This run uses the ASAP7 PDK with modified .lib files. The gates' delay, capacitance and power values were changed, so the results differ from those of the original ASAP7. The other PDK files (.lef, .gds, wire RC) are unchanged.

`config.mk`:
```
export PLATFORM = asap7
export DESIGN_NAME = int_to_fp
export DESIGN_NICKNAME = d
export VERILOG_FILES = /design/src/rtl/fp_pkg.sv /design/src/rtl/count_leading_zeros.sv /design/src/rtl/int_to_fp.sv
export SDC_FILE = /design/constraint.sdc
export NUM_CORES = 1
export LEC_CHECK = 0
export CORE_ASPECT_RATIO = 0.5
export CORE_MARGIN = 1
export CORE_UTILIZATION = 55
export CORNER = TC
export CTS_BUF_LIST = BUFx4_ASAP7_75t_R
export DETAILED_ROUTE_END_ITERATION = 6
export DONT_BUFFER_PORTS = 1
export PLACE_DENSITY_LB_ADDON = 0.2
export SLEW_MARGIN = 40
export SYNTH_ARGS = -nofsm -noshare
export SYNTH_HDL_FRONTEND = slang
export SYNTH_SLANG_ARGS = --single-unit
export TC_NLDM_LIB_FILES = /design/modified/asap7sc7p5t_AO_RVT_TT_nldm_211120.lib /design/modified/asap7sc7p5t_INVBUF_RVT_TT_nldm_220122.lib /design/modified/asap7sc7p5t_OA_RVT_TT_nldm_211120.lib /design/modified/asap7sc7p5t_SIMPLE_RVT_TT_nldm_211120.lib /design/modified/asap7sc7p5t_SEQ_RVT_TT_nldm_220123.lib
```
`constraint.sdc`:
```
# times in ps, capacitances in fF
create_clock -name clk -period 635 [get_ports clk]
set_clock_uncertainty 15 [all_clocks]
set_input_delay 31.75 -clock clk [delete_from_list [all_inputs] [get_ports clk]]
set_output_delay 31.75 -clock clk [all_outputs]
set_load 1 [all_outputs]
```
`src/rtl/fp_pkg.sv`:
```
// ============================================================================
//  fp_pkg
//  Shared floating-point format constants, converter FSM states and rounding.
//  Revision: 1.0
// ============================================================================
`default_nettype none

package fp_pkg;

    localparam int FW_SP   = 23;
    localparam int EW_SP   = 8;
    localparam int BIAS_SP = 127;
    localparam int FW_DP   = 52;
    localparam int EW_DP   = 11;
    localparam int BIAS_DP = 1023;

    typedef enum logic [1:0] {
        IDLE  = 2'd0,
        NORM  = 2'd1,
        ROUND = 2'd2,
        DONE  = 2'd3
    } cvt_state_t;

    function automatic int frac_width(input int w);
        return (w == 64) ? FW_DP : FW_SP;
    endfunction

    function automatic int exp_width(input int w);
        return (w == 64) ? EW_DP : EW_SP;
    endfunction

    function automatic int exp_bias(input int w);
        return (w == 64) ? BIAS_DP : BIAS_SP;
    endfunction

    // Round-to-nearest-even increment decision.
    function automatic logic rne_round_inc(input logic lsb, input logic guard, input logic sticky);
        return guard & (sticky | lsb);
    endfunction

endpackage

`default_nettype wire

```
`src/rtl/count_leading_zeros.sv`:
```
// ============================================================================
//  count_leading_zeros
//  Combinational leading-zero count of a 2**LG_N-bit word (all-zero gives 0).
//  Revision: 1.0
// ============================================================================
`default_nettype none

module count_leading_zeros #(
    parameter int LG_N = 6
) (
    input  logic [(1<<LG_N)-1:0] value,
    output logic [LG_N-1:0]      count
);

    localparam int N = 1 << LG_N;

    // Highest set bit wins since it is visited last.
    always_comb begin
        count = '0;
        for (int i = 0; i < N; i++) begin
            if (value[i]) count = LG_N'(N - 1 - i);
        end
    end

endmodule

`default_nettype wire

```
`src/rtl/int_to_fp.sv`:
```
// ============================================================================
//  int_to_fp
//  Multi-cycle 32/64-bit integer to binary32/binary64 converter with RNE rounding.
//  Revision: 1.0
// ============================================================================
`default_nettype none

module int_to_fp
    import fp_pkg::*;
#(
    parameter int W = 32
) (
    input  logic         clk,
    input  logic         reset_n,
    input  logic         start,
    input  logic         is_signed,
    input  logic         is_64b_src,
    input  logic [63:0]  src,
    output logic         busy,
    output logic         done,
    output logic [W-1:0] y,
    output logic         inexact
);

    localparam int FW   = frac_width(W);
    localparam int EW   = exp_width(W);
    localparam int BIAS = exp_bias(W);

    cvt_state_t  state;
    logic        sign;
    logic [63:0] mag;
    logic [6:0]  exp_u;

    logic [63:0]   ext;
    logic          ext_neg;
    logic [5:0]    lz;
    logic [FW:0]   kept;
    logic          guard;
    logic          sticky;
    logic [FW+1:0] sum;
    logic          is_zero;
    logic [EW-1:0] exp_b;

    assign ext = is_64b_src ? src
               : (is_signed ? {{32{src[31]}}, src[31:0]} : {32'd0, src[31:0]});
    assign ext_neg = is_signed & ext[63];

    count_leading_zeros #(.LG_N(6)) u_clz (
        .value (mag),
        .count (lz)
    );

    // Rounding operates on the normalized magnitude held in mag during ROUND.
    always_comb begin
        kept    = mag[63 -: FW+1];
        guard   = mag[62-FW];
        sticky  = |mag[61-FW:0];
        sum     = {1'b0, kept} + (FW+2)'(rne_round_inc(kept[0], guard, sticky));
        is_zero = ~(sum[FW+1] | sum[FW]);
        exp_b   = EW'(exp_u) + EW'(BIAS) + EW'(sum[FW+1]);
    end

    assign busy = (state != IDLE);

    always_ff @(posedge clk or negedge reset_n) begin
        if (!reset_n) begin
            state   <= IDLE;
            sign    <= 1'b0;
            mag     <= '0;
            exp_u   <= '0;
            y       <= '0;
            inexact <= 1'b0;
            done    <= 1'b0;
        end else begin
            done <= 1'b0;
            case (state)
                IDLE: begin
                    if (start) begin
                        sign  <= ext_neg;
                        mag   <= ext_neg ? -ext : ext;
                        state <= NORM;
                    end
                end
                NORM: begin
                    mag   <= mag << lz;
                    exp_u <= 7'd63 - {1'b0, lz};
                    state <= ROUND;
                end
                ROUND: begin
                    // On carry-out the fraction field of sum is already all zeros.
                    y       <= is_zero ? '0 : {sign, exp_b, sum[FW-1:0]};
                    inexact <= guard | sticky;
                    done    <= 1'b1;
                    state   <= DONE;
                end
                DONE: begin
                    state <= IDLE;
                end
                default: begin
                    state <= IDLE;
                end
            endcase
        end
    end

endmodule

`default_nettype wire
```
`asap7_excerpts/config.mk`:
```
# Excerpt of asap7/config.mk
# A value set with ?= is a default, which the design's own settings replace.
export DONT_USE_CELLS          = *x1p*_ASAP7* *xp*_ASAP7*
export DONT_USE_CELLS          += SDF* ICG*
export IO_PLACER_H             ?= M4
export IO_PLACER_V             ?= M5
export PLACE_DENSITY ?= 0.60
export MIN_ROUTING_LAYER       ?= M2
export MIN_CLK_ROUTING_LAYER   ?= M4
export MAX_ROUTING_LAYER       ?= M7
```
`asap7_excerpts/tech.lef`:
```
# Excerpt of asap7/lef/asap7_tech_1x_201209.lef
LAYER M1
  TYPE ROUTING ;
  DIRECTION VERTICAL ;
  PITCH 0.036 ;
  WIDTH 0.018 ;
END M1
LAYER M2
  TYPE ROUTING ;
  DIRECTION HORIZONTAL ;
  WIDTH 0.018 ;
  PITCH 0.045 0.036 ;
END M2
LAYER M3
  TYPE ROUTING ;
  DIRECTION VERTICAL ;
  PITCH 0.036 ;
  WIDTH 0.018 ;
END M3
LAYER M4
  TYPE ROUTING ;
  DIRECTION HORIZONTAL ;
  PITCH 0.048 ;
  WIDTH 0.024 ;
END M4
LAYER M5
  TYPE ROUTING ;
  DIRECTION VERTICAL ;
  PITCH 0.048 ;
  WIDTH 0.024 ;
END M5
LAYER M6
  TYPE ROUTING ;
  DIRECTION HORIZONTAL ;
  PITCH 0.064 ;
  WIDTH 0.032 ;
END M6
LAYER M7
  TYPE ROUTING ;
  DIRECTION VERTICAL ;
  PITCH 0.064 ;
  WIDTH 0.032 ;
  TYPE ROUTING ;
  DIRECTION VERTICAL ;
END M7
# Excerpt of asap7/lef/asap7sc7p5t_28_R_1x_220121a.lef
SITE asap7sc7p5t
  CLASS CORE ;
  SIZE 0.054 BY 0.270 ;
END asap7sc7p5t
```
`asap7_excerpts/setRC.tcl`:
```
# Excerpt of asap7/setRC.tcl
# kohm/um and fF/um, for estimates until the routed wires are extracted.
set_layer_rc -layer M2 -resistance 4.62311E-02 -capacitance 1.84542E-01
set_layer_rc -layer M3 -resistance 3.63251E-02 -capacitance 1.53955E-01
set_layer_rc -layer M4 -resistance 2.03083E-02 -capacitance 1.89434E-01
set_layer_rc -layer M5 -resistance 1.93005E-02 -capacitance 1.71593E-01
set_layer_rc -layer M6 -resistance 1.18619E-02 -capacitance 1.76146E-01
set_layer_rc -layer M7 -resistance 1.25311E-02 -capacitance 1.47030E-01
set_wire_rc -signal -resistance 3.23151E-02 -capacitance 1.73323E-01
set_wire_rc -clock -resistance 5.13971E-02 -capacitance 1.44549E-01
```
`asap7_excerpts/modified/cells.lib`:
```
/* modified .lib: these are not the original PDK's values */
/* Excerpt of the modified library that the flow read. It holds, for a selection of cell families,
   the type with the most total area after synthesis of run 1. It also covers part of the worst
   setup path after synthesis of run 1. Some of that path's arcs have their delay table, with only
   the index points near the path's slews and loads. Further tables are examples, with their first
   few index points only. Units and nominal conditions, the same in each file, are given once. Other
   cells, attributes and tables are omitted. */
/* /design/modified/asap7sc7p5t_AO_RVT_TT_nldm_211120.lib (modified) */
library (asap7sc7p5t_AO_RVT_TT_nldm_211120) {
  delay_model : table_lookup;
  capacitive_load_unit (1,ff);
  leakage_power_unit : "1pW";
  time_unit : "1ps";
  voltage_unit : "1V";
  nom_voltage : 0.7;
  lu_table_template (delay_template_7x7_x1) {
    variable_1 : input_net_transition;
    variable_2 : total_output_net_capacitance;
  }
  power_lut_template (power_template_7x7_x1) {
    variable_1 : input_transition_time;
    variable_2 : total_output_net_capacitance;
  }
  cell (AO211x2_ASAP7_75t_R) {
    area : 0.23328;
    pin (Y) {
      direction : output;
      function : "(A1 * A2) + (B) + (C)";
      timing () {
        related_pin : "A2";
        timing_sense : positive_unate;
        timing_type : combinational;
        cell_fall (delay_template_7x7_x1) {
          index_1 ("20, 40");
          index_2 ("1.44, 2.88");
          values ( \
            "21.3952, 24.0948", \
            "24.1738, 26.9168" \
          );
        }
      }
    }
    pin (A1) {
      direction : input;
      capacitance : 0.958931;
    }
    pin (A2) {
      direction : input;
      capacitance : 0.903533;
    }
    pin (B) {
      direction : input;
      capacitance : 0.869342;
    }
    pin (C) {
      direction : input;
      capacitance : 0.911461;
    }
  }
  cell (AO21x1_ASAP7_75t_R) {
    area : 0.08748;
    leakage_power () {
      value : 58.2398;
    }
    pin (Y) {
      direction : output;
      function : "(A1 * A2) + (B)";
      internal_power () {
        related_pin : "B";
        when : "(!A1 * !A2)";
        rise_power (power_template_7x7_x1) {
          index_1 ("5, 10, 20");
          index_2 ("0.72, 1.44");
          values ( \
            "0.173844, 0.180817", \
            "0.166689, 0.173268", \
            "0.159678, 0.165223" \
          );
        }
      }
    }
    pin (A1) {
      direction : input;
      capacitance : 0.589387;
    }
    pin (A2) {
      direction : input;
      capacitance : 0.604221;
    }
    pin (B) {
      direction : input;
      capacitance : 0.604981;
    }
  }
}
/* /design/modified/asap7sc7p5t_INVBUF_RVT_TT_nldm_220122.lib (modified) */
library (asap7sc7p5t_INVBUF_RVT_TT_nldm_211120) {
  lu_table_template (delay_template_7x7_x1) {
    variable_1 : input_net_transition;
    variable_2 : total_output_net_capacitance;
  }
  cell (BUFx2_ASAP7_75t_R) {
    area : 0.0729;
    leakage_power () {
      value : 55.9347;
    }
    pin (Y) {
      direction : output;
      function : "A";
    }
    pin (A) {
      direction : input;
      capacitance : 0.507565;
    }
  }
  cell (BUFx3_ASAP7_75t_R) {
    area : 0.08748;
    pin (Y) {
      direction : output;
      function : "A";
      timing () {
        related_pin : "A";
        timing_sense : positive_unate;
        timing_type : combinational;
        cell_fall (delay_template_7x7_x1) {
          index_1 ("20, 40");
          index_2 ("5.76, 11.52");
          values ( \
            "26.5742, 32.7523", \
            "32.697, 39.0595" \
          );
        }
      }
    }
    pin (A) {
      direction : input;
      capacitance : 0.59811;
    }
  }
  cell (INVx1_ASAP7_75t_R) {
    area : 0.04374;
    leakage_power () {
      value : 25.5794;
    }
    pin (Y) {
      direction : output;
      function : "!A";
      timing () {
        related_pin : "A";
        timing_sense : negative_unate;
        timing_type : combinational;
        cell_rise (delay_template_7x7_x1) {
          index_1 ("5, 10");
          index_2 ("0.72, 1.44");
          values ( \
            "4.90408, 6.98729", \
            "6.17655, 8.24729" \
          );
        }
      }
    }
    pin (A) {
      direction : input;
      capacitance : 0.508341;
    }
  }
}
/* /design/modified/asap7sc7p5t_OA_RVT_TT_nldm_211120.lib (modified) */
library (asap7sc7p5t_OA_RVT_TT_nldm_211120) {
  lu_table_template (delay_template_7x7_x1) {
    variable_1 : input_net_transition;
    variable_2 : total_output_net_capacitance;
  }
  power_lut_template (power_template_7x7_x1) {
    variable_1 : input_transition_time;
    variable_2 : total_output_net_capacitance;
  }
  cell (OA211x2_ASAP7_75t_R) {
    area : 0.11664;
    leakage_power () {
      value : 88.7298;
    }
    pin (Y) {
      direction : output;
      function : "(A1 * B * C) + (A2 * B * C)";
      timing () {
        related_pin : "A2";
        timing_sense : positive_unate;
        timing_type : combinational;
        cell_fall (delay_template_7x7_x1) {
          index_1 ("5, 10");
          index_2 ("1.44, 2.88, 5.76");
          values ( \
            "20.5126, 23.0933, 27.226", \
            "21.3766, 23.9496, 28.074" \
          );
        }
      }
      internal_power () {
        related_pin : "C";
        when : "(!A1 * A2 * B)";
        rise_power (power_template_7x7_x1) {
          index_1 ("5, 10");
          index_2 ("1.44, 2.88");
          values ( \
            "0.297395, 0.307164", \
            "0.29428, 0.304269" \
          );
        }
      }
    }
    pin (A1) {
      direction : input;
      capacitance : 0.561306;
    }
    pin (A2) {
      direction : input;
      capacitance : 0.594444;
    }
    pin (B) {
      direction : input;
      capacitance : 0.452884;
    }
    pin (C) {
      direction : input;
      capacitance : 0.465122;
    }
  }
  cell (OAI21x1_ASAP7_75t_R) {
    area : 0.11664;
    pin (Y) {
      direction : output;
      function : "(!A1 * !A2) + (!B)";
      timing () {
        related_pin : "A1";
        timing_sense : negative_unate;
        timing_type : combinational;
        cell_rise (delay_template_7x7_x1) {
          index_1 ("5, 10, 20");
          index_2 ("0.72, 1.44");
          values ( \
            "6.71554, 8.56791", \
            "7.70159, 9.57255", \
            "9.74688, 11.7149" \
          );
        }
      }
    }
    pin (A1) {
      direction : input;
      capacitance : 1.27926;
    }
    pin (A2) {
      direction : input;
      capacitance : 1.09537;
    }
    pin (B) {
      direction : input;
      capacitance : 1.43829;
    }
  }
}
/* /design/modified/asap7sc7p5t_SIMPLE_RVT_TT_nldm_211120.lib (modified) */
library (asap7sc7p5t_SIMPLE_RVT_TT_nldm_211120) {
  lu_table_template (delay_template_7x7_x1) {
    variable_1 : input_net_transition;
    variable_2 : total_output_net_capacitance;
  }
  cell (AND2x2_ASAP7_75t_R) {
    area : 0.08748;
    leakage_power () {
      value : 74.893;
    }
    pin (Y) {
      direction : output;
      function : "(A * B)";
      timing () {
        related_pin : "B";
        timing_sense : positive_unate;
        timing_type : combinational;
        cell_fall (delay_template_7x7_x1) {
          index_1 ("20, 40");
          index_2 ("1.44, 2.88");
          values ( \
            "22.179, 24.9921", \
            "28.0577, 30.9685" \
          );
        }
      }
    }
    pin (A) {
      direction : input;
      capacitance : 0.565491;
    }
    pin (B) {
      direction : input;
      capacitance : 0.615797;
    }
  }
  cell (MAJx2_ASAP7_75t_R) {
    area : 0.13122;
    leakage_power () {
      value : 82.5892;
    }
    pin (Y) {
      direction : output;
      function : "(A * B) + (A * C) + (B * C)";
      timing () {
        related_pin : "A";
        timing_sense : positive_unate;
        timing_type : combinational;
        cell_rise (delay_template_7x7_x1) {
          index_1 ("5, 10, 20");
          index_2 ("1.44, 2.88, 5.76");
          values ( \
            "16.3549, 19.257, 24.1846", \
            "17.4682, 20.3645, 25.2919", \
            "19.9094, 22.7945, 27.7212" \
          );
        }
      }
    }
    pin (A) {
      direction : input;
      capacitance : 0.681285;
    }
    pin (B) {
      direction : input;
      capacitance : 1.28559;
    }
    pin (C) {
      direction : input;
      capacitance : 1.09327;
    }
  }
  cell (NAND2x1_ASAP7_75t_R) {
    area : 0.08748;
    leakage_power () {
      value : 49.2672;
    }
    pin (Y) {
      direction : output;
      function : "(!A) + (!B)";
      timing () {
        related_pin : "A";
        timing_sense : negative_unate;
        timing_type : combinational;
        cell_rise (delay_template_7x7_x1) {
          index_1 ("5, 10, 20");
          index_2 ("0.72, 1.44");
          values ( \
            "7.36774, 9.47232", \
            "8.58567, 10.7593", \
            "11.183, 13.3157" \
          );
        }
      }
    }
    pin (A) {
      direction : input;
      capacitance : 1.16842;
    }
    pin (B) {
      direction : input;
      capacitance : 1.16859;
    }
  }
  cell (NOR2x1_ASAP7_75t_R) {
    area : 0.08748;
    leakage_power () {
      value : 34.4664;
    }
    pin (Y) {
      direction : output;
      function : "(!A * !B)";
      timing () {
        related_pin : "A";
        timing_sense : negative_unate;
        timing_type : combinational;
        cell_rise (delay_template_7x7_x1) {
          index_1 ("5, 10");
          index_2 ("0.72, 1.44, 2.88");
          values ( \
            "4.84299, 6.30702, 9.19117", \
            "5.62759, 7.10318, 10.0023" \
          );
        }
      }
    }
    pin (A) {
      direction : input;
      capacitance : 1.00136;
    }
    pin (B) {
      direction : input;
      capacitance : 1.01718;
    }
  }
  cell (OR3x1_ASAP7_75t_R) {
    area : 0.08748;
    leakage_power () {
      value : 55.3204;
    }
    pin (Y) {
      direction : output;
      function : "(A) + (B) + (C)";
    }
    pin (A) {
      direction : input;
      capacitance : 0.479122;
    }
    pin (B) {
      direction : input;
      capacitance : 0.44798;
    }
    pin (C) {
      direction : input;
      capacitance : 0.448212;
    }
  }
  cell (OR4x1_ASAP7_75t_R) {
    area : 0.10206;
    pin (Y) {
      direction : output;
      function : "(A) + (B) + (C) + (D)";
      timing () {
        related_pin : "D";
        timing_sense : positive_unate;
        timing_type : combinational;
        cell_fall (delay_template_7x7_x1) {
          index_1 ("5, 10, 20");
          index_2 ("1.44, 2.88");
          values ( \
            "25.6692, 29.8265", \
            "26.298, 30.4546", \
            "27.4857, 31.6419" \
          );
        }
      }
    }
    pin (A) {
      direction : input;
      capacitance : 0.482902;
    }
    pin (B) {
      direction : input;
      capacitance : 0.447003;
    }
    pin (C) {
      direction : input;
      capacitance : 0.443699;
    }
    pin (D) {
      direction : input;
      capacitance : 0.459458;
    }
  }
  cell (TIEHIx1_ASAP7_75t_R) {
    area : 0.04374;
    leakage_power () {
      value : 0.771613;
    }
    pin (H) {
      direction : output;
      function : "1";
    }
  }
  cell (XNOR2x2_ASAP7_75t_R) {
    area : 0.16038;
    leakage_power () {
      value : 179.768;
    }
    pin (Y) {
      direction : output;
      function : "(A * B) + (!A * !B)";
      timing () {
        related_pin : "A";
        timing_sense : positive_unate;
        timing_type : combinational;
        when : "B";
        cell_rise (delay_template_7x7_x1) {
          index_1 ("5, 10, 20");
          index_2 ("1.44, 2.88, 5.76");
          values ( \
            "16.7581, 19.5862, 24.4431", \
            "17.6417, 20.4695, 25.3273", \
            "19.3621, 22.1805, 27.0203" \
          );
        }
      }
    }
    pin (A) {
      direction : input;
      capacitance : 0.894843;
    }
    pin (B) {
      direction : input;
      capacitance : 0.86512;
    }
  }
}
/* /design/modified/asap7sc7p5t_SEQ_RVT_TT_nldm_220123.lib (modified) */
library (asap7sc7p5t_SEQ_RVT_TT_nldm_220123) {
  lu_table_template (delay_template_7x7) {
    variable_1 : input_net_transition;
    variable_2 : total_output_net_capacitance;
  }
  power_lut_template (passive_power_template_7x1) {
    variable_1 : input_transition_time;
  }
  cell (DFFASRHQNx1_ASAP7_75t_R) {
    area : 0.37908;
    leakage_power () {
      value : 115.422;
    }
    pin (QN) {
      direction : output;
      function : "IQN";
      timing () {
        related_pin : "CLK";
        timing_sense : non_unate;
        timing_type : rising_edge;
        cell_fall (delay_template_7x7) {
          index_1 ("5, 10, 20");
          index_2 ("2.88, 5.76");
          values ( \
            "60.4945, 72.5808", \
            "62.0509, 74.1371", \
            "65.0756, 77.1639" \
          );
        }
      }
    }
    pin (CLK) {
      direction : input;
      capacitance : 0.555479;
      internal_power () {
        when : "(!D * !RESETN * !SETN * !QN)";
        rise_power (passive_power_template_7x1) {
          index_1 ("5, 10, 20");
          values ( \
            "0.37916, 0.375033, 0.368104" \
          );
        }
      }
    }
    pin (D) {
      direction : input;
      capacitance : 0.674015;
    }
    pin (RESETN) {
      direction : input;
      capacitance : 0.887748;
    }
    pin (SETN) {
      direction : input;
      capacitance : 1.29534;
    }
    ff (IQN,IQNN) {
      clear : "!SETN";
      clocked_on : "CLK";
      next_state : "!D";
      preset : "!RESETN";
    }
  }
}
```
Results with the modified .lib:
### Cells and area after synthesis of run 1, for the excerpt's cell types

Instances and area
* DFFASRHQNx1: count 107, total area 40.562 sq um
* OA211x2: count 160, total area 18.662 sq um
* AO21x1: count 181, total area 15.834 sq um
* AO211x2: count 53, total area 12.364 sq um
* BUFx2: count 166, total area 12.101 sq um
* NAND2x1: count 128, total area 11.197 sq um
* AND2x2: count 108, total area 9.448 sq um
* XNOR2x2: count 47, total area 7.538 sq um
* OR3x1: count 68, total area 5.949 sq um
* INVx1: count 111, total area 4.855 sq um
* OAI21x1: count 33, total area 3.849 sq um
* OR4x1: count 34, total area 3.470 sq um
* NOR2x1: count 19, total area 1.662 sq um
* BUFx3: count 7, total area 0.612 sq um
* MAJx2: count 1, total area 0.131 sq um
* TIEHIx1: count 1, total area 0.044 sq um
* types not in the excerpt (24): count 409, total area 49.412 sq um
* total: count 1633, total area 197.690 sq um

### Slew, load and delay along the worst setup path after synthesis of run 1

OpenSTA, ideal clock, no wires.

* path type: reg-to-reg
* launch clock arrival: 0.0 ps

Arcs
* DFFASRHQNx1: arc CLK -> QN, edges rise -> fall, input slew 0.0 ps, fanout 5, output load 3.48 fF, cell delay 61.4 ps
* AND2x2: arc B -> Y, edges fall -> fall, input slew 37.8 ps, fanout 2, output load 1.24 fF, cell delay 27.0 ps
* OA211x2: arc A2 -> Y, edges fall -> fall, input slew 9.2 ps, fanout 1, output load 0.59 fF, cell delay 19.7 ps
* OA211x2: arc A2 -> Y, edges fall -> fall, input slew 8.3 ps, fanout 1, output load 0.59 fF, cell delay 19.6 ps
* OA211x2: arc A2 -> Y, edges fall -> fall, input slew 8.3 ps, fanout 1, output load 0.59 fF, cell delay 19.6 ps
* OA211x2: arc A2 -> Y, edges fall -> fall, input slew 8.3 ps, fanout 1, output load 0.59 fF, cell delay 19.6 ps
* OA211x2: arc A2 -> Y, edges fall -> fall, input slew 8.2 ps, fanout 1, output load 0.59 fF, cell delay 19.6 ps
* OA211x2: arc A2 -> Y, edges fall -> fall, input slew 8.2 ps, fanout 1, output load 0.59 fF, cell delay 19.6 ps
* OA211x2: arc A2 -> Y, edges fall -> fall, input slew 8.2 ps, fanout 1, output load 0.59 fF, cell delay 19.6 ps
* OA211x2: arc A2 -> Y, edges fall -> fall, input slew 8.2 ps, fanout 1, output load 0.59 fF, cell delay 19.6 ps
* OA211x2: arc A2 -> Y, edges fall -> fall, input slew 8.3 ps, fanout 1, output load 1.26 fF, cell delay 20.8 ps
* OAI21x1: arc A1 -> Y, edges fall -> rise, input slew 9.7 ps, fanout 1, output load 0.86 fF, cell delay 8.0 ps
* AOI211x1: arc A1 -> Y, edges rise -> fall, input slew 10.2 ps, fanout 5, output load 3.24 fF, cell delay 23.6 ps
* BUFx3: arc A -> Y, edges fall -> fall, input slew 40.0 ps, fanout 10, output load 8.03 fF, cell delay 35.2 ps
* BUFx3: arc A -> Y, edges fall -> fall, input slew 21.9 ps, fanout 10, output load 9.04 fF, cell delay 30.7 ps
* AO211x2: arc A2 -> Y, edges fall -> fall, input slew 23.5 ps, fanout 4, output load 1.78 fF, cell delay 22.5 ps
* OA211x2: arc B -> Y, edges fall -> fall, input slew 9.5 ps, fanout 1, output load 0.46 fF, cell delay 22.0 ps
* OR4x1: arc D -> Y, edges fall -> fall, input slew 7.9 ps, fanout 2, output load 2.13 fF, cell delay 28.0 ps
* OA221x2: arc B1 -> Y, edges fall -> fall, input slew 15.0 ps, fanout 1, output load 0.60 fF, cell delay 20.6 ps
* AO21x1: arc A2 -> Y, edges fall -> fall, input slew 7.1 ps, fanout 1, output load 1.04 fF, cell delay 16.2 ps
* AOI22x1: arc B1 -> Y, edges fall -> rise, input slew 9.5 ps, fanout 1, output load 0.67 fF, cell delay 10.6 ps

* arrival: 483.4 ps
* required time: 596.0 ps
* slack: 112.6 ps

Results with the modified .lib:
==> metrics.txt, run 1 <==
Crit. End Element flop; Max Cap Viol 0; CTS tree built; final instance area 215 sq um; CTS sink cnt 107; Achievable Freq 1640 MHz; syn_area_per_cell 0.121 sq um; GPL Wtd Cong 0.689; minimum clock period 609 ps; commonest non-fill, non-tap cell in the layout AO21x1; number of remaining DRC errors 0; Min-Delay Path Class input pin to flop; placed instance area 199 sq um; sequential share of the synthesized area 20.5%; # placed instances 1738; worst r2r path cells 20; Synth Warn # 1; post-layout util 60.7%; ANT nets after route 0; Ports 104; DPL Wire Length 4700 um; port bufs 0; Pwr Total 3.35 mW; grt ovf 0; Longest Clk Path Bufs 2; number of global-route vias before repair 15207; Routed WL per cell 3.35 um; setup violators final 0; pwr dens 15600 nW/um^2; area leader, netlist DFFASRHQNx1; Via density 9.60; synth unique cells 40; top routing layer used M6; worst-path fanout max 19; status completed; Synth top area share 20.5%; signal arrival time at the worst endpoint 652 ps; total CTS buffers 9; unrepaired setup endpoints after global routing no; GRT Total Usage 16.7%; Worst R2R Setup Slack 26 ps; Critical Path Source Type flop; main flop type after synthesis DFFASRHQNx1; Area Overhead vs Synth 8.84%; Worst R2R Start mag[2]; hold_buf cts 152; Hold EP mag[0]; Area contributors post-synth DFFASRHQNx1 (21%), OA211x2 (9.4%), AO21x1 (8.0%); die height 15.4 um; final hold slack 2.44 ps; share of layout cells above drive strength 1 44.2%; M4 wire length 1350 um; Antenna Cells 0; Post-CTS Setup Inserts 0; Post-Route WL 6430 um; post-route setup TNS 0 ps; Hold Path Depth 5; Setup CP Type flop to flop; worst flop-to-flop path endpoint mag[31]; Syn Std Cell Area 198 sq um; first-iteration detailed-routing DRC count 660; Horiz. Die Dim 28.8 um; setup slack after layout 26.3 ps; clock insertion delay at the later pin of the skew report 78 ps; final hold vios 0; Hold Crit Start src[0]; Max IR drop VDD 4.98 mV; Pins Over Slew Limit 0; most frequent cells in the layout AO21x1 (180), OA211x2 (160), BUFx2 (159); Core Area 354 sq um; M3 wire len 2790 um; Least-Margin Pin Slew 186 ps; H-tree levels 3; worst path required time 678 ps; first-pass GRT wire length 9260 um; starting density of the core 55.8%; # nets final 1863; Pre-antenna DRT Iters 6; Max-slew headroom 42.0%; clock transition at the registers of the reported paths 45 ps; Lkg Pwr 84.8 nW; pre-CTS WS 59.1 ps; vias 18446; Root Buffer BUFx4; Mapped Cells 1633; largest net degree at the start of global routing 68; fraction of registers with async set/reset 100%; synthesis-stage register bit count 107; crit share post-route 95.9%; final std cells w/o fill 1922; Site Rows 49; M2 WL 2080 um; Die ar. 444 sq um
worst max-delay path, stage by stage (launching register included):
cell and delay [ps]:
DFFASRHQNx1 77, INVx1 20, AO21x1 20, AO21x1 15
AO221x1 22, AO21x1 19, AO21x1 20, AO21x1 17
AND5x1 23, OAI21x1 11, AOI221x1 71, BUFx6f 53
AND2x2 24, AO21x1 28, AO211x2 26, OA211x2 23
OR3x1 20, OA211x2 26, AOI211x1 16, AO221x1 20
BUFx2 17
worst max path at each step:
| stage | startpoint | end | slack (ps) |
|---|---|---|---|
| after floorplan | mag[1] | mag[49] | 113 |
| after global placement | mag[2] | mag[53] | 66 |
| after detailed placement | mag[2] | mag[53] | 59 |
| after CTS | mag[2] | mag[31] | 43 |
| after global routing | mag[2] | mag[31] | 20 |
| final | mag[2] | mag[31] | 26 |
cells by family (layout without fill, tap and decap cells):
group	count (synthesis)	after routing	share of synthesized area, %
simple gates	451	451	20.7
fa+ha+maj	1	1	0.0664
compound gates	725	725	44.6
xor+xnor	64	64	5.21
flops	107	107	20.5
other cells	1	107	0.0221
buf+inv	284	344	8.89
final cells by class:
type,instances,area (sq um)
Sequential cell,107,40.6
Fill cell,1865,139
Tap cell,123,3.59
Tie cell,107,4.68
Clock buffer,9,0.919
Clock inverter,7,2.07
Multi-Input combinational cell,1241,140
Timing Repair Buffer,217,19.0
Inverter,111,4.86
flip-flops by register name, indices dropped and copies added (netlist names):
register / count
mag: 64
sign: 1
inexact: 1
state: 2
y: 32
exp_u: 6
done: 1
power by group:
part / leakage (nW) / switching (mW) / internal, mW / total [mW]
Combinational: 75.7 / 1.16 / 1.40 / 2.57
Clock: 1.44 / 0.103 / 0.0467 / 0.149
Sequential: 7.62 / 0.157 / 0.475 / 0.632
routing by layer:
layer  up-vias  global-route usage (%)
M2        9837                    39.8
M3        2152                    29.5
M4         199                    9.44
M1        6246                       -
M7           -                       0
M6           0                       0
M5          12                    3.81
synthesized netlist by cell type, drive strengths merged (21+ instances only):
master     count
AO221         39
NAND2        128
AO21         181
AND3          31
XNOR2         49
OR4           34
INV          111
OA21         126
AOI21         27
DFFASRHQN    107
AND2         108
OR3           68
AO32          29
OR2           26
OA211        160
OAI21         33
AO211         53
BUF          173
AND4          21
Note: power is estimated with default switching activity, not from simulation.
==> run 2: changes to the inputs <==
--- a/config.mk
+++ b/config.mk
@@ -16,5 +16,7 @@
 export SLEW_MARGIN = 40
 export SYNTH_ARGS = -nofsm -noshare
 export SYNTH_HDL_FRONTEND = slang
+export SYNTH_HIERARCHICAL = 1
+export SYNTH_MINIMUM_KEEP_SIZE = 0
 export SYNTH_SLANG_ARGS = --single-unit
 export TC_NLDM_LIB_FILES = /design/modified/asap7sc7p5t_AO_RVT_TT_nldm_211120.lib /design/modified/asap7sc7p5t_INVBUF_RVT_TT_nldm_220122.lib /design/modified/asap7sc7p5t_OA_RVT_TT_nldm_211120.lib /design/modified/asap7sc7p5t_SIMPLE_RVT_TT_nldm_211120.lib /design/modified/asap7sc7p5t_SEQ_RVT_TT_nldm_220123.lib
Results with the modified .lib:
==> run 2 against run 1 <==
Effect of this change:
- area after synthesis decreased by 4.4%
- non-clock buffer count down 19
- critical path depth rose by 6
- via count fell by 2.8%
- global-route usage increased by 0.18 points
- flip-flop and latch count unchanged
- sequential power is 8.9% lower
- maximum frequency fell by 2.8%
- wire length down 3.9%
- register-to-register slack worse by 18 ps
- final cell count decreased by 1.5%
- highest routed layer is now M7
==> metrics.txt, run 2 <==
GPL Wtd Cong 0.699; Site Rows 48; Post-Route WL 6180 um; Core Area 339 sq um; Min-Delay Path Class input pin to flop; share of layout cells above drive strength 1 40.4%; Crit. End Element flop; Least-Margin Pin Slew 198 ps; M4 wire length 1250 um; Via density 9.47; number of remaining DRC errors 0; CTS sink cnt 107; unrepaired setup endpoints after global routing no; Syn Std Cell Area 189 sq um; pre-CTS WS 38.2 ps; setup violators final 0; placed instance area 191 sq um; Area Overhead vs Synth 9.37%; M2 WL 1980 um; synth unique cells 44; CTS tree built; GRT Total Usage 16.9%; Lkg Pwr 77.9 nW; Ports 104; most common cell in the netlist OA21x2; final hold vios 0; top flop regs mag x64, y x32, exp_u x6; setup slack after layout 8.66 ps; sequential share of the synthesized area 21.5%; # nets final 1837; register with the most flip-flops mag; DPL Wire Length 4640 um; grt ovf 0; die height 15.1 um; FILL cells 1874; clock insertion delay at the later pin of the skew report 75 ps; Longest Clk Path Bufs 2; Routed WL per cell 3.26 um; total CTS buffers 9; Area contributors post-synth DFFASRHQNx1 (21%), OA21x2 (11%), AO21x1 (6.6%); status completed; crit path max-delay cell type DFFASRHQNx1; most frequent cells in the layout OA21x2 (198), BUFx2 (156), INVx1 (145); minimum clock period 626 ps; H-tree levels 3; crit path buf inv count 5; M3 wire len 2700 um; max reg flops 64; Max IR drop VDD 4.44 mV; vias 17933; Pins Over Slew Limit 0; Antenna Cells 0; commonest non-fill, non-tap cell in the layout OA21x2; worst path required time 695 ps; clock transition at the registers of the reported paths 42 ps; largest net degree at the start of global routing 108; area leader, netlist DFFASRHQNx1; port bufs 0; CP most frequent cell OA21x2; syn_area_per_cell 0.120 sq um; pwr dens 15400 nW/um^2; max incr delay on CP 68 ps; post-route setup TNS 0 ps; first-pass GRT wire length 8860 um; Mapped Cells 1580; Die ar. 426 sq um; ANT nets after route 0; Achievable Freq 1600 MHz; Max-slew headroom 38.1%; number of global-route vias before repair 14894; Pre-antenna DRT Iters 5; Synth top area share 21.5%; post-layout util 61.0%; worst-path fanout max 18; top cells by count, synth OA21x2 (198), INVx1 (145), AO21x1 (143), NAND2x1 (115), DFFASRHQNx1 (107); CP top delay family compound AO/OA/AOI/OAI gates; Setup CP Type flop to flop; first-iteration detailed-routing DRC count 693; synthesis-stage register bit count 107; starting density of the core 55.8%; final instance area 207 sq um; Synth Warn # 33; crit share post-route 98.6%; Critical Path Source Type flop; fraction of registers with async set/reset 100%; main flop type after synthesis DFFASRHQNx1; Pwr Total 3.18 mW; Max Cap Viol 0; signal arrival time at the worst endpoint 687 ps; Horiz. Die Dim 28.2 um; Root Buffer BUFx4
[run 2: per-stage QoR]
stage / instances / hold slack (ps)
after floorplan: 1686 / -2.30
after global placement: 1714 / 1.65
after detailed placement: 1717 / 1.53
after CTS: 1889 / 0.937
after global routing: 1894 / 0.241
final: 1894 / 3.63
[run 2: power by group]
part / internal, mW / leakage (nW) / switching (mW)
Clock: 0.0464 / 1.42 / 0.101
Sequential: 0.467 / 7.57 / 0.109
Combinational: 1.40 / 68.9 / 1.05
[run 2: timing repair]
item | 4_1_cts | 5_1_grt
setup buffers | 0 | 1
hold buffers | 156 | 2
endpoints found under the setup margin | 0 | 1
endpoints found under the hold margin | 173 | 8
[run 2: layout make-up]
type                    count  area [sq um]  area share, %
multi-input cells        1196           131           63.5
flip-flops and latches    107          40.6           19.6
well taps                 121          3.53           1.71
clock inverters             7          2.26           1.09
tie cells                 107          4.68           2.26
repair buffers            198          16.9           8.15
clock buffers               9         0.919          0.444
inverters                 149          6.59           3.19
[run 2: tightest hold or removal path: stages]
cell     delay, ps
AO21x1          16
XNOR2x2         21
AO221x1         23
OA22x2          18
[run 2: path summary, 6_finish.rpt]
kind / from / end / slack, ps / depth (start not counted)
max reg2reg: mag[4] / mag[63] / 9 / 26
min: is_64b_src / mag[57] / 4 / 4
min reg2reg: y[30] / y[30] / 31 / 1
max in group asynchronous: reset_n / mag[26] / 506 / 7
min in group asynchronous: reset_n / y[0] / 12 / 6
max: mag[4] / mag[63] / 9 / 26
[run 2: kinds of logic after synthesis]
logic type,count (synthesis),share of synthesized area [%]
XOR/XNOR,71,6.05
other,1,0.0231
AND/OR/NAND/NOR,451,21.7
flip-flops,107,21.5
buffers and inverters,276,9.04
AO/OA/AOI/OAI,674,41.7
[run 2: routing by layer]
metal	GRT usage, %	up-vias	share of wire [%]
M5	3.58	28	3.6
M3	31.2	2083	44
M6	0.529	2	0.52
M7	0.108	-	0.065
M2	38.3	9448	32
M4	9.51	270	20
M1	-	6102	-
==> run 3: changes to the inputs <==
--- a/config.mk
+++ b/config.mk
@@ -5,6 +5,7 @@
 export SDC_FILE = /design/constraint.sdc
 export NUM_CORES = 1
 export LEC_CHECK = 0
+export ABC_AREA = 1
 export CORE_ASPECT_RATIO = 0.5
 export CORE_MARGIN = 1
 export CORE_UTILIZATION = 55
Results with the modified .lib:
==> run 3 against run 2 <==
Effect of this change:
- critical path depth rose by 52
- sequential share of layout area down 5.5 points
- non-clock buffer count is 131 higher
- die area is 32% higher
- first-iteration DRC count down 62%
- clock power shrank 4%
- final area grew 39%
- synthesized cell count rose by 44%
- combinational power up 39%
- flip-flop and latch count is the same
- critical path type unchanged
- final cell count rose by 45%
- sequential power increased by 4.2%
==> metrics.txt, run 3 <==
area leader, netlist NOR3x1; Root Buffer BUFx4; Crit. End Element flop; first-iteration detailed-routing DRC count 263; pwr dens 14500 nW/um^2; top flop regs mag x64, y x32, exp_u x6; clock insertion delay at the later pin of the skew report 76 ps; GRT Total Usage 14.7%; clock transition at the registers of the reported paths 43 ps; Worst setup endpoint mag[63]; Syn Std Cell Area 258 sq um; GPL Wtd Cong 0.652; Die ar. 565 sq um; status completed; Core Area 462 sq um; H-tree levels 3; post-route setup TNS 0 ps; worst path required time 681 ps; fraction of registers with async set/reset 100%; Ports 104; crit share post-route 99.3%; Max IR drop VDD 4.40 mV; most common cell in the netlist NOR2x1; max reg flops 64; ANT nets after route 0; worst-path fanout max 21; die height 17.3 um; main flop type after synthesis DFFASRHQNx1; setup violators final 0; Horiz. Die Dim 32.6 um; Synth Warn # 33; Routed WL per cell 2.60 um; worst r2r path cells 78; Mapped Cells 2274; vias 20726; minimum clock period 631 ps; Max Cap Viol 0; M2 WL 2670 um; Site Rows 56; Via density 7.57; number of global-route vias before repair 17824; Lkg Pwr 86.9 nW; Critical Path Source Type flop; CP most frequent cell NOR2x1; share of layout cells above drive strength 1 21.8%; Setup CP Type flop to flop; M4 wire length 1100 um; Longest Clk Path Bufs 2; port bufs 0; Synth top area share 24.9%; Post-Route WL 7120 um; synth unique cells 36; synthesis-stage register bit count 107; top cells by count, synth NOR2x1 (718), NOR3x1 (400), INVx1 (285), NAND2x1 (152), OAI21x1 (132); DPL Wire Length 5530 um; number of remaining DRC errors 0; crit path max-delay cell type DFFASRHQNx1; grt ovf 0; final hold vios 0; largest net degree at the start of global routing 85; critical path depth in cells 78; Max-slew headroom 34.8%; syn_area_per_cell 0.113 sq um; M3 wire len 3240 um; first-pass GRT wire length 10300 um; Worst R2R Start mag[0]; max incr delay on CP 65 ps; FILL cells 2542; unrepaired setup endpoints after global routing yes; CP top delay family simple AND/OR/NAND/NOR gates; Area contributors post-synth NOR3x1 (25%), NOR2x1 (24%), DFFASRHQNx1 (16%); worst flop-to-flop path endpoint mag[63]; signal arrival time at the worst endpoint 677 ps; Area Overhead vs Synth 11.7%; CP Launch Point mag[0]; CTS sink cnt 107; sequential share of the synthesized area 15.7%; Pre-antenna DRT Iters 4; crit path buf inv count 4; register with the most flip-flops mag; Pins Over Slew Limit 0; starting density of the core 55.8%; Antenna Cells 0; most frequent cells in the layout NOR2x1 (695), NOR3x1 (400), INVx1 (276); total CTS buffers 9; Worst R2R Setup Slack 4 ps; Min-Delay Path Class input pin to flop; Least-Margin Pin Slew 209 ps; CTS tree built; # nets final 2661; commonest non-fill, non-tap cell in the layout NOR2x1; Achievable Freq 1590 MHz; post-layout util 62.3%
-- run 3: changes by cell type after synthesis, moves of 61 or more --
cell     change
INVx1      +140
AO21x1     -110
AO22x1      -90
NOR2x1     +686
OAI21x1    +121
OA21x2     -120
OR3x1       -61
NOR3x1     +400
AO221x1     -67
-- run 3: worst register-to-register path, delay by kind of cell (launching register included) --
| kind | cells | stage delay (ps) |
|---|---|---|
| flip-flops | 1 | 65 |
| AND/OR/NAND/NOR | 72 | 444 |
| AO/OA/AOI/OAI | 2 | 32 |
| buffers and inverters | 4 | 60 |
-- run 3: where the power goes --
part	switching (mW)	total [mW]	internal, mW
Sequential	0.124	0.600	0.475
Combinational	1.83	3.43	1.60
Clock	0.0971	0.141	0.0442
Total	2.05	4.17	2.12
-- run 3: stage by stage --
stage               hold slack (ps)  area (sq um)  setup WS [ps]  power, mW  cells
floorplan                     -2.30           263           45.0       3.48   2380
global placement               1.17           261           23.3       3.79   2442
CTS                           0.526           283           4.92       4.03   2716
finish                         2.60           288           4.16       4.17   2738
global route                 0.0773           288          -13.5       4.27   2738
detailed placement             1.58           261           23.5       3.80   2442
-- run 3: cell type report --
| cell class | instances | area, sq um | area share (%) |
|---|---|---|---|
| inverter | 294 | 13.2 | 4.59 |
| multi-input combinational | 1744 | 195 | 67.7 |
| tap | 141 | 4.11 | 1.43 |
| timing repair buffer | 329 | 27.6 | 9.58 |
| tie | 107 | 4.68 | 1.62 |
| sequential | 107 | 40.6 | 14.1 |
| clock inverter | 7 | 2.13 | 0.739 |
| clock buffer | 9 | 0.919 | 0.319 |
-- run 3: cell families (layout without fill, tap and decap cells) --
logic type / Yosys count / after routing / synth area share [%]
AND/OR/NAND/NOR: 1380 / 1380 / 58.4
AO/OA/AOI/OAI: 324 / 324 / 14.1
flip-flops: 107 / 107 / 15.7
other: 1 / 107 / 0.0170
XOR/XNOR: 40 / 40 / 2.49
buffers and inverters: 422 / 639 / 9.22
-- run 3: how the worst min path moves through the flow --
stage / startpoint / endpoint / depth (start not counted)
finish: src[10] / mag[15] / 9
detailed placement: reset_n / state[0] / 0
global placement: reset_n / state[0] / 0
global route: src[31] / mag[31] / 6
CTS: is_64b_src / mag[48] / 7
floorplan: reset_n / done / 0
-- run 3: metal layers --
layer | GRT usage, % | vias to the layer above | share of wire, %
M7 | 0 | - | 0
M6 | 0 | 0 | 0.056
M5 | 1.66 | 2 | 1.4
M4 | 5.63 | 128 | 15
M3 | 28.0 | 1539 | 45
M2 | 36.7 | 11269 | 37
M1 | - | 7788 | -
-- run 3: repair_timing --
item / CTS / global route
endpoints found under the hold margin: 173 / 10
setup buffers: 0 / 12
hold buffers: 258 / 11
setup endpoints to repair: 0 / 56
